===== config.mk =====
export PLATFORM = ihp-sg13g2
export DESIGN_NAME = rsr16_iter
export DESIGN_NICKNAME = d
export VERILOG_FILES = /design/src/rtl/rsr_pkg.sv /design/src/rtl/rsr_step.sv /design/src/rtl/rsr16_iter.sv
export SDC_FILE = /design/constraint.sdc
export NUM_CORES = 1
export LEC_CHECK = 0
export BUFFER_PORTS_ARGS = -buffer_cell sg13g2_buf_2
export CAP_MARGIN = 10
export CORE_UTILIZATION = 58
export CTS_BUF_LIST = sg13g2_buf_4
export DETAILED_ROUTE_END_ITERATION = 10
export PLACE_DENSITY = 0.95
export SYNTH_ARGS = -nofsm -noshare
export SYNTH_HDL_FRONTEND = slang
export SYNTH_SLANG_ARGS = --single-unit

===== constraint.sdc =====
create_clock -name clk -period 1.72 [get_ports clk]
set_input_delay 0.172 -clock clk [delete_from_list [all_inputs] [get_ports clk]]
set_output_delay 0.172 -clock clk [all_outputs]
set_load 0.02 [all_outputs]

===== src/rtl/rsr_pkg.sv =====
// Shared types and constants for the iterative rotate-right unit.
// Contents: FSM state enum, default operand width, amount-field width.
package rsr_pkg;

    localparam int unsigned DEFAULT_WIDTH = 16;
    localparam int unsigned AMT_BITS      = $clog2(DEFAULT_WIDTH);

    typedef enum logic [1:0] {
        IDLE   = 2'd0,
        ROTATE = 2'd1,
        DONE   = 2'd2
    } state_t;

endpackage : rsr_pkg


===== src/rtl/rsr_step.sv =====
// Single-step combinational right rotator: rotates by 1, or by 4 when step4 is set.
// Ports:
//   data    - value to rotate
//   step4   - 1: rotate right by 4, 0: rotate right by 1
//   rotated - rotated value
module rsr_step #(
    parameter int unsigned WIDTH = rsr_pkg::DEFAULT_WIDTH
) (
    input  logic [WIDTH-1:0] data,
    input  logic             step4,
    output logic [WIDTH-1:0] rotated
);

    always_comb begin
        rotated = {data[0], data[WIDTH-1:1]};
        if (step4) begin
            rotated = {data[3:0], data[WIDTH-1:4]};
        end
    end

endmodule : rsr_step


===== src/rtl/rsr16_iter.sv =====
// Iterative rotate-right unit: accepts an operand and amount over valid/ready,
// rotates one position per clock (or four when RSR_STEP4_EN is defined) and
// holds the result on a valid/ready output until consumed.
// Optional build macro: RSR_STEP4_EN - coarse 4-bit steps while cnt >= 4.
// Ports:
//   clk, rst            - clock (rising edge), asynchronous active-low reset
//   in_valid, in_ready  - operation handshake (in_ready high only in IDLE)
//   inp, shift_value    - operand and rotate amount (low $clog2(WIDTH) bits used)
//   out_valid, out_ready- result handshake (out_valid high only in DONE)
//   out                 - registered rotated result
//   busy                - high whenever the unit is not IDLE
module rsr16_iter #(
    parameter int unsigned WIDTH = rsr_pkg::DEFAULT_WIDTH,
    parameter int unsigned AMT_W = 16
) (
    input  logic             clk,
    input  logic             rst,
    input  logic             in_valid,
    output logic             in_ready,
    input  logic [WIDTH-1:0] inp,
    input  logic [AMT_W-1:0] shift_value,
    output logic             out_valid,
    input  logic             out_ready,
    output logic [WIDTH-1:0] out,
    output logic             busy
);

    import rsr_pkg::*;

    localparam int unsigned CNT_W = $clog2(WIDTH);

    state_t           state;
    logic [WIDTH-1:0] data_r;
    logic [CNT_W-1:0] cnt;

    logic             step4_c;
    logic [CNT_W-1:0] step_size_c;
    logic [CNT_W-1:0] cnt_next_c;
    logic [WIDTH-1:0] step_data_c;
    logic [CNT_W-1:0] amt_c;

    // Amounts wrap modulo WIDTH simply by dropping the upper bits.
    assign amt_c = shift_value[CNT_W-1:0];

    if (AMT_W > CNT_W) begin : g_amt_hi
        logic unused_amt_hi;
        assign unused_amt_hi = ^shift_value[AMT_W-1:CNT_W];
    end

`ifdef RSR_STEP4_EN
    assign step4_c = (cnt >= CNT_W'(4));
`else
    assign step4_c = 1'b0;
`endif

    assign step_size_c = step4_c ? CNT_W'(4) : CNT_W'(1);
    assign cnt_next_c  = cnt - step_size_c;

    rsr_step #(
        .WIDTH (WIDTH)
    ) u_step (
        .data    (data_r),
        .step4   (step4_c),
        .rotated (step_data_c)
    );

    // Control FSM with datapath registers; out only loads on DONE entry.
    always_ff @(posedge clk or negedge rst) begin
        if (!rst) begin
            state  <= IDLE;
            data_r <= '0;
            cnt    <= '0;
            out    <= '0;
        end else begin
            case (state)
                IDLE: begin
                    if (in_valid) begin
                        data_r <= inp;
                        cnt    <= amt_c;
                        if (amt_c == '0) begin
                            state <= DONE;
                            out   <= inp;
                        end else begin
                            state <= ROTATE;
                        end
                    end
                end
                ROTATE: begin
                    data_r <= step_data_c;
                    cnt    <= cnt_next_c;
                    if (cnt_next_c == '0) begin
                        state <= DONE;
                        out   <= step_data_c;
                    end
                end
                DONE: begin
                    if (out_ready) begin
                        state <= IDLE;
                    end
                end
                default: begin
                    state <= IDLE;
                end
            endcase
        end
    end

    // Handshake flags are pure decodes of the state register.
    assign in_ready  = (state == IDLE);
    assign out_valid = (state == DONE);
    assign busy      = (state != IDLE);

endmodule : rsr16_iter


# == After elaboration in Yosys (flattened, before gate mapping) ==
# Index checks and enable logic that the tools add are counted.
# word_totals
rom_bits,0
ff_bits,38
input_bits,36
output_inout_bits,19
n_memories,0
mem_bits_rw,0
latchBits,0
# op_classes
bitwise,0
addsub,1
mux,13
eq_ne,6
magnitude_cmp,0
shift,0
n_reduce_logical,8
div,0
mul,0
# op_table
operator,count
$mux 16,4
$pmux 16 s2,2
$logic_not 4->1,2
$mux 2,4
$pmux 4 s2,1
$pmux 2 s3,1
$mux 4,1
$ne 2x1->1 const B,2
$ne 2x2->1 const B,2
$reduce_and 4->1,1
$reduce_bool 2->1,2
$sub 4x1->4 const B,1
$reduce_and 3->1,1
$eq 2x1->1 const B,1
$eq 2x2->1 const B,1
$logic_not 2->1,1
$reduce_and 2->1,1

# == Logic depth before layout (Yosys ltp) ==
# Gate-level depths: netlist of the first run.
# depth
ltp_word,4
mapped_depth,6
depth_no_buf,4

# == Cells and area by module ==
# Synthesis of the first run repeated with hierarchy kept, for this count alone.
# unflattened
hier_cells,151
area_unflattened_um2,3675.9
# modules_own_cells
mod,instances,seq_area_each_um2,area_each_um2,cells_per_inst
rsr16_iter,1,1861.6,3284.0,133
rsr_step,1,0.0,391.9,18

# == Worst setup path after synthesis of the first run ==
# No wires, ideal clock.
# synth_timing
path_kind,reg2reg
from,register state[1]
to,register out[0]
n_path_buf,2
setup_time_ns,0.122
period_less_slack_ns,0.979
arrival_time_ns,0.857
path_stages_with_launch,7
setup_slack_ns,0.741
path_cell_list,dfrbpq_1 -> nor2_2 -> nand3_1 -> o21ai_1 -> buf_8 -> buf_16 -> mux2_1
# synth_between
elab_chain_cells,3
elab_cells_between_ends,8
classes_between,eq/ne: 4; mux: 1; reduce/logical: 3
# synth_rtl
element,line_no,source
from (decl),rsr16_iter.sv:32,state_t state;
from (signal assigned),rsr16_iter.sv:70,state <= IDLE;
from (signal assigned),rsr16_iter.sv:81,state <= DONE;
from (signal assigned),rsr16_iter.sv:84,state <= ROTATE;
$logic_not 2->1 *,--,
named net in_ready,rsr16_iter.sv:19,"output logic in_ready,"
"$ne 2x1->1 (no line), or another cell as far along",--,
$reduce_and 4->1 (no line),--,
to (signal assigned),rsr16_iter.sv:82,out <= inp;
to (signal assigned),rsr16_iter.sv:93,out <= step_data_c;
to (decl),rsr16_iter.sv:24,"output logic [WIDTH-1:0] out,"
# Mark *: on every way through the listed nets, which the timed path passes. The rest lies on a longest branch.
# A chain may end at the register's enable or synchronous reset.

# == Worst setup path after layout of the first run ==
# layout_timing
from,register cnt[2]
to,register out[6]
# layout_between
elab_chain_cells,4
# layout_rtl
element,line_no,source
from (decl),rsr16_iter.sv:34,logic [CNT_W-1:0] cnt;
from (signal assigned),rsr16_iter.sv:79,cnt <= amt_c;
from (signal assigned),rsr16_iter.sv:90,cnt <= cnt_next_c;
$sub 4x1->4,rsr16_iter.sv:57,assign cnt_next_c = cnt - step_size_c;
$logic_not 4->1,rsr16_iter.sv:91,if (cnt_next_c == '0) begin
$ne 2x2->1 (no line),--,
$reduce_and 4->1 (no line),--,
# No other way between the ends.

==> results.tsv, run 1 <==
stage	metric	value	unit
clocking	post_cts_resized	0	
floorplanning	dieArea	12200	um^2
placed_design	place_congestion	0.485	
logic_synthesis	syn_area_per_cell	24.6	um^2
timing	fin_skew	0.00348	ns
power	switching_share	26.5	%
power	power_frac_clock	10.1	%
clocking	htreeDepth	3	
logic_synthesis	synth_top_area_share	56.4	%
logic_synthesis	synth_most_common_cell	mux2_1	
logic_synthesis	ys_seq_area_share	56.4	%
floorplanning	pin_count	55	
logic_synthesis	synth_cells	134	
worst_setup_path	reg2reg_slack	0.32	ns
floorplanning	core	5380	um^2
power	p_leak	127	nW
logic_synthesis	ys_ff_latch	38	
timing	fanout_violations	0	
logic_synthesis	synth_area_leaders	dfrbpq_1 56%, mux2_1 23%, mux2_2 4.2%	
global_routing	grt_overflow_total	0	
worst_setup_path	cp.arrival	1.51	ns
power	total_power	3.85	mW
clocking	clkLatencyLatePin	0.22	ns
worst_setup_path	regToRegStartpoint	cnt[2]$_DFFE_PN0P_	
global_routing	grt_pass1_wl	9.40	mm
timing	slew_headroom	83.1	%
power	p_switching	1.02	mW
power	p_int	2.83	mW
global_routing	grt_start_max_net_pins	9	
logic_synthesis	synthFlopType	dfrbpq_1	
power	p_seq_share	52.8	%
worst_setup_path	worstSetupPathType	flop to flop	
clocking	cts_tree	done	
detailed_routing	vias_per_cell	6.48	
timing	finalSetupViolCount	0	
floorplanning	die_w	110	um
clocking	path_clk_slew	0.04	ns
timing	slew_viol_final	0	
floorplanning	tap_cells	0	
detailed_routing	first_pass_iters	4	
clocking	cts-hold-fix-buffers	0	
worst_setup_path	crit_start	cnt[2]$_DFFE_PN0P_	
clocking	cts_max_path_buffers	2	
timing	rsz0062_at_grt	false	
timing	tightestPinTransition	0.425	ns
worst_setup_path	crit_required	1.83	ns
placed_design	port_buffers	42	
logic_synthesis	yosys.area.top_type	dfrbpq_1	
timing	hold_viol	0	
placed_design	hpwlAfterDp	4.69	mm
detailed_routing	drc	0	
timing	max_freq	712	MHz
detailed_routing	metal3WireLength	2.38	mm
clocking	cts_buffers	9	
floorplanning	num_rows	19	
power	vdd.ir_drop.worst	8120	uV
logic_synthesis	synthTopCellsByCount	42 x mux2_1, 38 x dfrbpq_1, 7 x mux2_2, 7 x o21ai_1	
run	drv_cap	0	
detailed_routing	wl_per_cell	30.2	um
floorplanning	start_util	61.4	%
power	powerDensity	1020	nW/um^2
power	power_frac_comb	37.1	%
layout	nNetsFinal	229	
timing	period_minus_slack	1.40	ns
timing	setup_tns	0	ns
logic_synthesis	ys_types	24	
global_routing	grt_pass1_vias	1333	
layout	n_antenna_cell	0	
run_status	status	complete, no violations	
global_routing	antenna_found_initial	0	
global_routing	grt_usage	7.11	%
detailed_routing	drt-initial-drc-count	51	
logic_synthesis	ys_warn_count	1	
hold_path	hp-class	input pin to asynchronous set/reset pin	
layout	drive_gt1_share	32.1	%
layout	synthToLayoutAreaGrowth	14.2	%
logic_synthesis	synth_fp_nets	170	
timing	fin_crit_sh	81.6	%
detailed_routing	wl_metal4	141	um
worst_setup_path	critPathMaxFanout	8	
clocking	cts_post_setup_buffers_inserted	0	
clocking	cts_sinks	38	
detailed_routing	ant_nets	0	
worst_setup_path	end_kind	flop	
detailed_routing	vias	1251	
detailed_routing	wl	5.82	mm
logic_synthesis	syn-cell-area	3300	um^2
floorplanning	die_h	110	um
clocking	cts_root_buf	buf_4	
worst_setup_path	cp-start-kind	flop	
detailed_routing	wl_metal2	3.29	mm
metrics by stage:
stage	util (%)	hold slack, ns	cells	setup slack, ns	cell area (um^2)
2_1_floorplan	-	0.269	134	0.741	3300
3_3_place_gp	67.5	0.309	182	0.394	3630
3_5_place_dp	67.5	0.310	182	0.346	3630
4_1_cts	70.1	0.139	193	0.335	3770
5_1_grt	70.1	0.130	193	0.210	3770
6_report	70.1	0.142	193	0.316	3770
worst max-delay path: stages, from the launching register on:
cell      delay [ns]
dfrbpq_1        0.22
nor2_2          0.08
nand3b_1        0.14
o21ai_1         0.39
buf_2           0.26
mux2_2          0.20
area by class of cell:
| type | count | area (um^2) |
|---|---|---|
| fillers | 240 | 1610 |
| clock inverters | 2 | 10.9 |
| clock buffers | 9 | 131 |
| multi-input cells | 85 | 1270 |
| flip-flops and latches | 38 | 1860 |
| inverters | 4 | 21.8 |
| repair buffers | 55 | 477 |
registers in the layout (all words and copies together) (netlist names):
| signal | count |
|---|---|
| data_r | 16 |
| out | 16 |
| cnt | 4 |
| state | 2 |
worst paths after layout:
path | end | cells past startpoint
min in group clk | state[1]$_DFFE_PN0P_ | 3
setup / recovery | out[6]$_DFFE_PN0P_ | 5
setup reg to reg | out[6]$_DFFE_PN0P_ | 5
max in group asynchronous | cnt[0]$_DFFE_PN0P_ | 3
hold reg to reg | out[14]$_DFFE_PN0P_ | 1
hold / removal | data_r[2]$_DFFE_PN0P_ | 1
layer usage:
| metal | vias up | share of wire, % | global-route usage, % |
|---|---|---|---|
| Metal3 | 31 | 41 | 10.3 |
| Metal4 | 0 | 2.4 | 0.0792 |
| Metal5 | - | 0 | 0 |
| Metal2 | 589 | 57 | 19.3 |
| Metal1 | 631 | - | - |
placed cells by master, fill, tap and decap left out, drive strengths merged:
cell type,netlist,routed
a21o,3,3
a21oi,3,3
a221oi,1,1
a22oi,3,3
and2,1,1
buf,7,64
dfrbpq,38,38
inv,4,6
mux2,49,49
nand2,2,2
nand2b,4,4
nand3,1,1
nand3b,1,1
nor2,3,3
nor2b,3,3
nor3,2,2
nor4,1,1
o21ai,7,7
or3,1,1
cells by family (layout without fill, tap and decap cells):
family,Yosys count,after routing,synth area share [%]
buf+inv,11,70,5.17
compound gates,17,17,5.33
mux,49,49,27.3
simple gates,19,19,5.77
flops,38,38,56.4
power groups by stage:
stage / clock network (mW) / registers, mW / logic, mW
5_1_grt: 0.437 / 2.07 / 1.56
2_1_floorplan: 0 / 2.09 / 1.07
4_1_cts: 0.397 / 2.03 / 1.45
3_3_place_gp: 0 / 2.02 / 1.36
3_5_place_dp: 0 / 2.05 / 1.44
6_report: 0.390 / 2.03 / 1.43
Power figures use the tool's default switching activity.
==> run 2: changes to the inputs <==
- CORE_UTILIZATION: 58 -> 54
- PLACE_DENSITY: 0.95 -> 0.89
- clock period: 1.72 -> 1.42 ns (I/O delays scaled with it)
==> run 2 against run 1 <==
Against the previous run: clock power rose by 21%; worst hold slack got worse by 0.021 ns; core utilization fell by 5.7 points; die area up 5.0%; maximum frequency up 8.1%; cell area is 0.48% higher; flip-flop and latch count stayed put; global-route usage fell by 0.65 points; sequential share of layout area decreased by 0.24 points; non-clock buffer count rose by 2; count of clock-buffer cells in the layout unchanged; final cell count is 1.0% higher; largest cell class unchanged; largest power group unchanged.
==> results.tsv, run 2 (synthesis results as in run 1) <==
stage	metric	value	unit	change
timing	fanout_violations	0		unchanged
layout	n_antenna_cell	0		unchanged
detailed_routing	vias	1223		-2.2%
run	drv_cap	0		unchanged
placed_design	dpl-instance-area	3650	um^2	+0.50%
placed_design	hpwlAfterDp	4.44	mm	-5.3%
timing	period_minus_slack	1.30	ns	-0.105 ns
placed_design	place_congestion	0.489		+0.87%
timing	fin_crit_sh	91.5	%	+9.9 points
global_routing	antenna_found_initial	0		unchanged
clocking	cts_tree	done		
layout	final_common_cell	buf_2		
detailed_routing	wl_metal4	63	um	-55%
clocking	cts-hold-fix-buffers	0		unchanged
detailed_routing	drt-initial-drc-count	57		+12%
timing	worst_hold_slack	0.122	ns	-0.0207 ns
placed_design	post-place-ws	0.146	ns	-0.200 ns
timing	tightestPinTransition	0.234	ns	-0.191 ns
detailed_routing	wl_metal2	2.96	mm	-10%
layout	nNetsFinal	231		+0.87%
global_routing	grt_start_max_net_pins	9		unchanged
power	vdd.ir_drop.worst	7760	uV	-4.4%
timing	rsz0062_at_grt	false		
layout	final_area	3790	um^2	+0.48%
timing	finalWorstSetupSlack	0.121	ns	-0.195 ns
global_routing	grt_usage	6.46	%	-0.65 points
timing	finalSetupViolCount	0		unchanged
global_routing	grt_pass1_wl	9.01	mm	-4.1%
placed_design	port_buffers	42		unchanged
timing	hold_viol	0		unchanged
floorplanning	num_rows	20		+1
clocking	cts_max_path_buffers	2		unchanged
timing	slew_headroom	90.7	%	+7.6 points
clocking	clkLatencyLatePin	0.22	ns	about the same
layout	drive_gt1_share	32.8	%	+0.70 points
clocking	post_cts_resized	0		unchanged
floorplanning	start_util	56.1	%	-5.2 points
worst_setup_path	critPathMaxFanout	8		unchanged
clocking	cts_root_buf	buf_4		
floorplanning	core	5880	um^2	+9.3%
floorplanning	die_w	113	um	+2.5%
detailed_routing	first_pass_iters	4		unchanged
layout	fillCellCount	275		+15%
layout	reg_top3	data_r x16, out x16, cnt x4		
floorplanning	tap_cells	0		unchanged
detailed_routing	metal3WireLength	2.52	mm	+5.8%
hold_path	hp-class	input pin to flop		
worst_setup_path	crit_required	1.52	ns	-0.31 ns
clocking	cts_buffers	9		unchanged
global_routing	grt_pass1_vias	1375		+3.2%
clocking	cts_sinks	38		unchanged
worst_setup_path	worstSetupPathType	flop to flop		
clocking	htreeDepth	3		unchanged
detailed_routing	wl_per_cell	28.5	um	-5.6%
clocking	path_clk_slew	0.04	ns	about the same
global_routing	grt_overflow_total	0		unchanged
detailed_routing	drc	0		unchanged
detailed_routing	vias_per_cell	6.27		-3.2%
clocking	cts_post_setup_buffers_inserted	0		unchanged
worst_setup_path	cp-start-kind	flop		
floorplanning	dieArea	12800	um^2	+5.0%
timing	fin_skew	0.00320	ns	-0.000279 ns
floorplanning	die_h	113	um	+2.5%
timing	setup_tns	0	ns	unchanged
timing	max_freq	770	MHz	+8.1%
power	total_power	4.65	mW	+21%
worst_setup_path	cp.arrival	1.40	ns	-0.11 ns
layout	mostFrequentLayoutCells	45 x buf_2, 42 x mux2_1, 38 x dfrbpq_1, 12 x buf_1, 9 x buf_4		
power	p_leak	159	nW	+25%
run_status	status	complete, no violations		
power	powerDensity	1230	nW/um^2	+20%
layout	synthToLayoutAreaGrowth	14.8	%	
timing	slew_viol_final	0		unchanged
detailed_routing	ant_nets	0		unchanged
detailed_routing	wl	5.55	mm	-4.6%
floorplanning	pin_count	55		unchanged
worst_setup_path	end_kind	flop		
run 2: critical path: stages, from the launching register on:
cell	delay, ns
dfrbpq_1	0.26
buf_1	0.16
nand2_1	0.09
o21ai_1	0.20
buf_1	0.24
mux2_2	0.22
run 2: power breakdown:
part	switching [mW]	internal (mW)
clock	0.234	0.236
sequential	0.232	2.23
combinational	0.742	0.977
total	1.21	3.44
run 2: layout make-up:
class | instances | area (um^2) | share of cell area [%]
flip-flops and latches | 38 | 1860 | 49.1
inverters | 4 | 21.8 | 0.575
multi-input cells | 85 | 1270 | 33.5
clock buffers | 9 | 131 | 3.45
repair buffers | 57 | 495 | 13.1
clock inverters | 2 | 10.9 | 0.287
run 2: routing by layer:
metal / vias up / part of all wire (%) / GRT usage, %
Metal3: 22 / 45 / 10.2
Metal4: 0 / 1.1 / 0
Metal1: 636 / - / -
Metal2: 565 / 53 / 16.3
Metal5: - / 0 / 0
run 2: metrics by stage:
| step | instances | util, % |
|---|---|---|
| 2_1_floorplan | 134 | - |
| 3_3_place_gp | 184 | 62.0 |
| 3_5_place_dp | 184 | 62.0 |
| 4_1_cts | 195 | 64.4 |
| 5_1_grt | 195 | 64.4 |
| 6_report | 195 | 64.4 |
run 2: path summary, 6_finish.rpt:
| path | from | endpoint | slack, ns | cells past startpoint |
|---|---|---|---|---|
| max in group asynchronous | rst | out[12]$_DFFE_PN0P_ | 0.81 | 3 |
| worst max register to register | state[0]$_DFFE_PN0P_ | out[11]$_DFFE_PN0P_ | 0.12 | 5 |
| min in group asynchronous | rst | out[3]$_DFFE_PN0P_ | 0.17 | 1 |
| worst max-delay path | state[0]$_DFFE_PN0P_ | out[11]$_DFFE_PN0P_ | 0.12 | 5 |
| worst min-delay path | out_ready | state[1]$_DFFE_PN0P_ | 0.12 | 3 |
| worst min register to register | out[12]$_DFFE_PN0P_ | out[12]$_DFFE_PN0P_ | 0.32 | 1 |
==> run 3: changes to the inputs <==
- ABC_AREA: default -> 1
- CORE_UTILIZATION: 54 -> 55
==> run 3 against run 2 <==
Against the previous run: die area is 4.7% higher; sequential power fell by 4%; final cell count increased by 51%; clock skew grew 0.0020 ns; worst hold slack improved by 0.0072 ns; via count grew 31%; largest cell class unchanged; core utilization is 0.60 points lower; synthesized cell count rose by 72%; area after synthesis increased by 8.8%; maximum frequency rose by 10%; critical path type unchanged; power decreased by 3.9%; first-iteration DRC count up 89%.
==> results.tsv, run 3 <==
stage	metric	value	unit	change
run_status	status	complete, no violations		
power	vdd.ir_drop.worst	6660	uV	-14%
clocking	cts_sinks	38		unchanged
timing	max_freq	849	MHz	+10%
logic_synthesis	syn-cell-area	3590	um^2	+8.8%
worst_setup_path	critPathMaxFanout	8		unchanged
detailed_routing	vias	1605		+31%
floorplanning	tap_cells	0		unchanged
layout	reg_top3	data_r x16, out x16, cnt x4		
layout	regArea	1860	um^2	unchanged
logic_synthesis	synth_top_area_share	51.8	%	-4.6 points
detailed_routing	vias_per_cell	5.44		-13%
placed_design	post-place-ws	0.241	ns	+0.0948 ns
clocking	cts_max_path_buffers	2		unchanged
layout	mostFrequentLayoutCells	54 x nand2_1, 43 x buf_2, 38 x o21ai_1, 38 x dfrbpq_1, 24 x inv_1		
run	drv_cap	0		unchanged
worst_setup_path	crit_path_top_delay_cell	nand3_1		
layout	drive_gt1_share	28.1	%	-4.7 points
power	p_leak	169	nW	+6.1%
timing	hold_viol	0		unchanged
logic_synthesis	yosys.area.top_type	dfrbpq_1		
worst_setup_path	worstSetupPathType	flop to flop		
worst_setup_path	cp_common_cell	nand2_2		
detailed_routing	ant_nets	0		unchanged
floorplanning	num_rows	21		+5.0%
logic_synthesis	ys_warn_count	1		unchanged
logic_synthesis	synth_fp_nets	266		+56%
layout	n_antenna_cell	0		unchanged
placed_design	hpwlAfterDp	4.89	mm	+10%
worst_setup_path	cp.arrival	1.28	ns	-0.12 ns
global_routing	antenna_found_initial	0		unchanged
floorplanning	die_h	116	um	+2.3%
logic_synthesis	synth_most_common_cell	nand2_1		
worst_setup_path	end_kind	flop		
layout	multi_input_area	1350	um^2	+6.4%
detailed_routing	drc	0		unchanged
clocking	htreeDepth	3		unchanged
floorplanning	core	6360	um^2	+8.2%
timing	rsz0062_at_grt	false		
power	powerDensity	1100	nW/um^2	-10%
worst_setup_path	cp_num_buf_inv	2		unchanged
placed_design	port_buffers	42		unchanged
global_routing	grt_start_max_net_pins	9		unchanged
logic_synthesis	ys_types	18		-25%
detailed_routing	first_pass_iters	4		unchanged
worst_setup_path	crit_required	1.53	ns	about the same
logic_synthesis	ys_seq_area_share	51.8	%	-4.6 points
global_routing	grt_usage	6.52	%	+0.065 points
worst_setup_path	cp_top_family	simple AND/OR/NAND/NOR gates		
global_routing	grt_pass1_vias	1649		+20%
timing	period_minus_slack	1.18	ns	-0.121 ns
clocking	cts_tree	done		
logic_synthesis	synthTopCellsByCount	54 x nand2_1, 38 x dfrbpq_1, 38 x o21ai_1		
placed_design	dp.cells	284		+54%
placed_design	place_congestion	0.486		-0.59%
logic_synthesis	synth_area_leaders	dfrbpq_1 52%, nand2_1 11%, o21ai_1 9.6%		
worst_setup_path	slowest_delay	0.27	ns	about the same
timing	finalWorstSetupSlack	0.242	ns	+0.121 ns
layout	layout.cells.non_filler	295		+51%
layout	synthToLayoutAreaGrowth	13.1	%	
layout	final_common_cell	nand2_1		
detailed_routing	drt-initial-drc-count	108		+89%
logic_synthesis	syn_area_per_cell	15.6	um^2	-37%
clocking	cts_buffers	9		unchanged
clocking	cts_post_setup_buffers_inserted	0		unchanged
floorplanning	die_w	116	um	+2.3%
detailed_routing	wl_per_cell	20.6	um	-28%
layout	fillCellCount	325		+18%
floorplanning	pin_count	55		unchanged
timing	slew_headroom	88.4	%	-2.3 points
timing	fin_crit_sh	83.0	%	-8.5 points
clocking	clkLatencyLatePin	0.22	ns	about the same
worst_setup_path	crit_chain	o21ai_1, inv_2, nand3_1, buf_2, nand2_2, nand2_2		
global_routing	grt_pass1_wl	9.72	mm	+7.8%
logic_synthesis	synthFlopType	dfrbpq_1		
clocking	post_cts_resized	0		unchanged
clocking	cts_root_buf	buf_4		
clocking	path_clk_slew	0.04	ns	about the same
floorplanning	dieArea	13400	um^2	+4.7%
detailed_routing	wl	6.06	mm	+9.2%
timing	finalSetupViolCount	0		unchanged
timing	fanout_violations	0		unchanged
global_routing	grt_overflow_total	0		unchanged
logic_synthesis	synth_cells	230		+72%
worst_setup_path	cp-start-kind	flop		
floorplanning	start_util	56.4	%	+0.29 points
timing	slew_viol_final	0		unchanged
timing	setup_tns	0	ns	unchanged
timing	tightestPinTransition	0.292	ns	+0.0577 ns
logic_synthesis	ys_ff_latch	38		unchanged
layout	nNetsFinal	331		+43%
clocking	cts-hold-fix-buffers	0		unchanged
timing	fin_skew	0.00518	ns	+0.00197 ns
hold_path	hp-class	input pin to flop		
run 3: layer usage:
layer / global-route usage, % / wire [um]
Metal4: 0 / 302
Metal3: 9.56 / 2570
Metal5: 0 / 0
Metal2: 17.6 / 3200
run 3: power breakdown:
group          total, mW  internal (mW)  switching, mW
registers           2.35           2.18          0.169
clock network      0.460          0.236          0.224
logic               1.66          0.584           1.08
run 3: layout make-up:
type | instances | share of cell area, %
clock buffer | 9 | 3.22
multi-input combinational | 154 | 33.2
sequential | 38 | 45.8
inverter | 26 | 3.75
timing repair buffer | 66 | 13.7
clock inverter | 2 | 0.268
run 3: final timing paths:
path | from | end | slack (ns) | cells after the start
min in group asynchronous | rst | data_r[0]$_DFFE_PN0P_ | 0.14 | 1
worst max-delay path | state[0]$_DFFE_PN0P_ | out[12]$_DFFE_PN0P_ | 0.24 | 6
max in group asynchronous | rst | out[9]$_DFFE_PN0P_ | 0.88 | 3
worst min register to register | out[7]$_DFFE_PN0P_ | out[7]$_DFFE_PN0P_ | 0.29 | 2
worst max register to register | state[0]$_DFFE_PN0P_ | out[12]$_DFFE_PN0P_ | 0.24 | 6
worst min-delay path | out_ready | state[1]$_DFFE_PN0P_ | 0.13 | 3
run 3: kinds of logic after synthesis:
family,share of synthesized area [%]
AO/OA/AOI/OAI,11.8
buffers and inverters,10.6
XOR/XNOR,0.404
AND/OR/NAND/NOR,25.4
flip-flops,51.8
run 3: through the flow:
| step | hold WS (ns) | utilization [%] | cell area, um^2 | power [mW] |
|---|---|---|---|---|
| CTS | 0.118 | 63.8 | 4060 | 4.48 |
| global placement | 0.276 | 61.6 | 3920 | 3.94 |
| global route | 0.108 | 63.8 | 4060 | 4.75 |
| finish | 0.129 | 63.8 | 4060 | 4.47 |
| floorplan | 0.239 | - | 3590 | 3.68 |
| detailed placement | 0.279 | 61.6 | 3920 | 4.02 |
run 3: worst register-to-register path, stage delays in order (launching register included):
cell and delay [ns]:
dfrbpq_1 0.26, o21ai_1 0.15, inv_2 0.07, nand3_1 0.27, buf_2 0.23, nand2_2 0.05, nand2_2 0.05
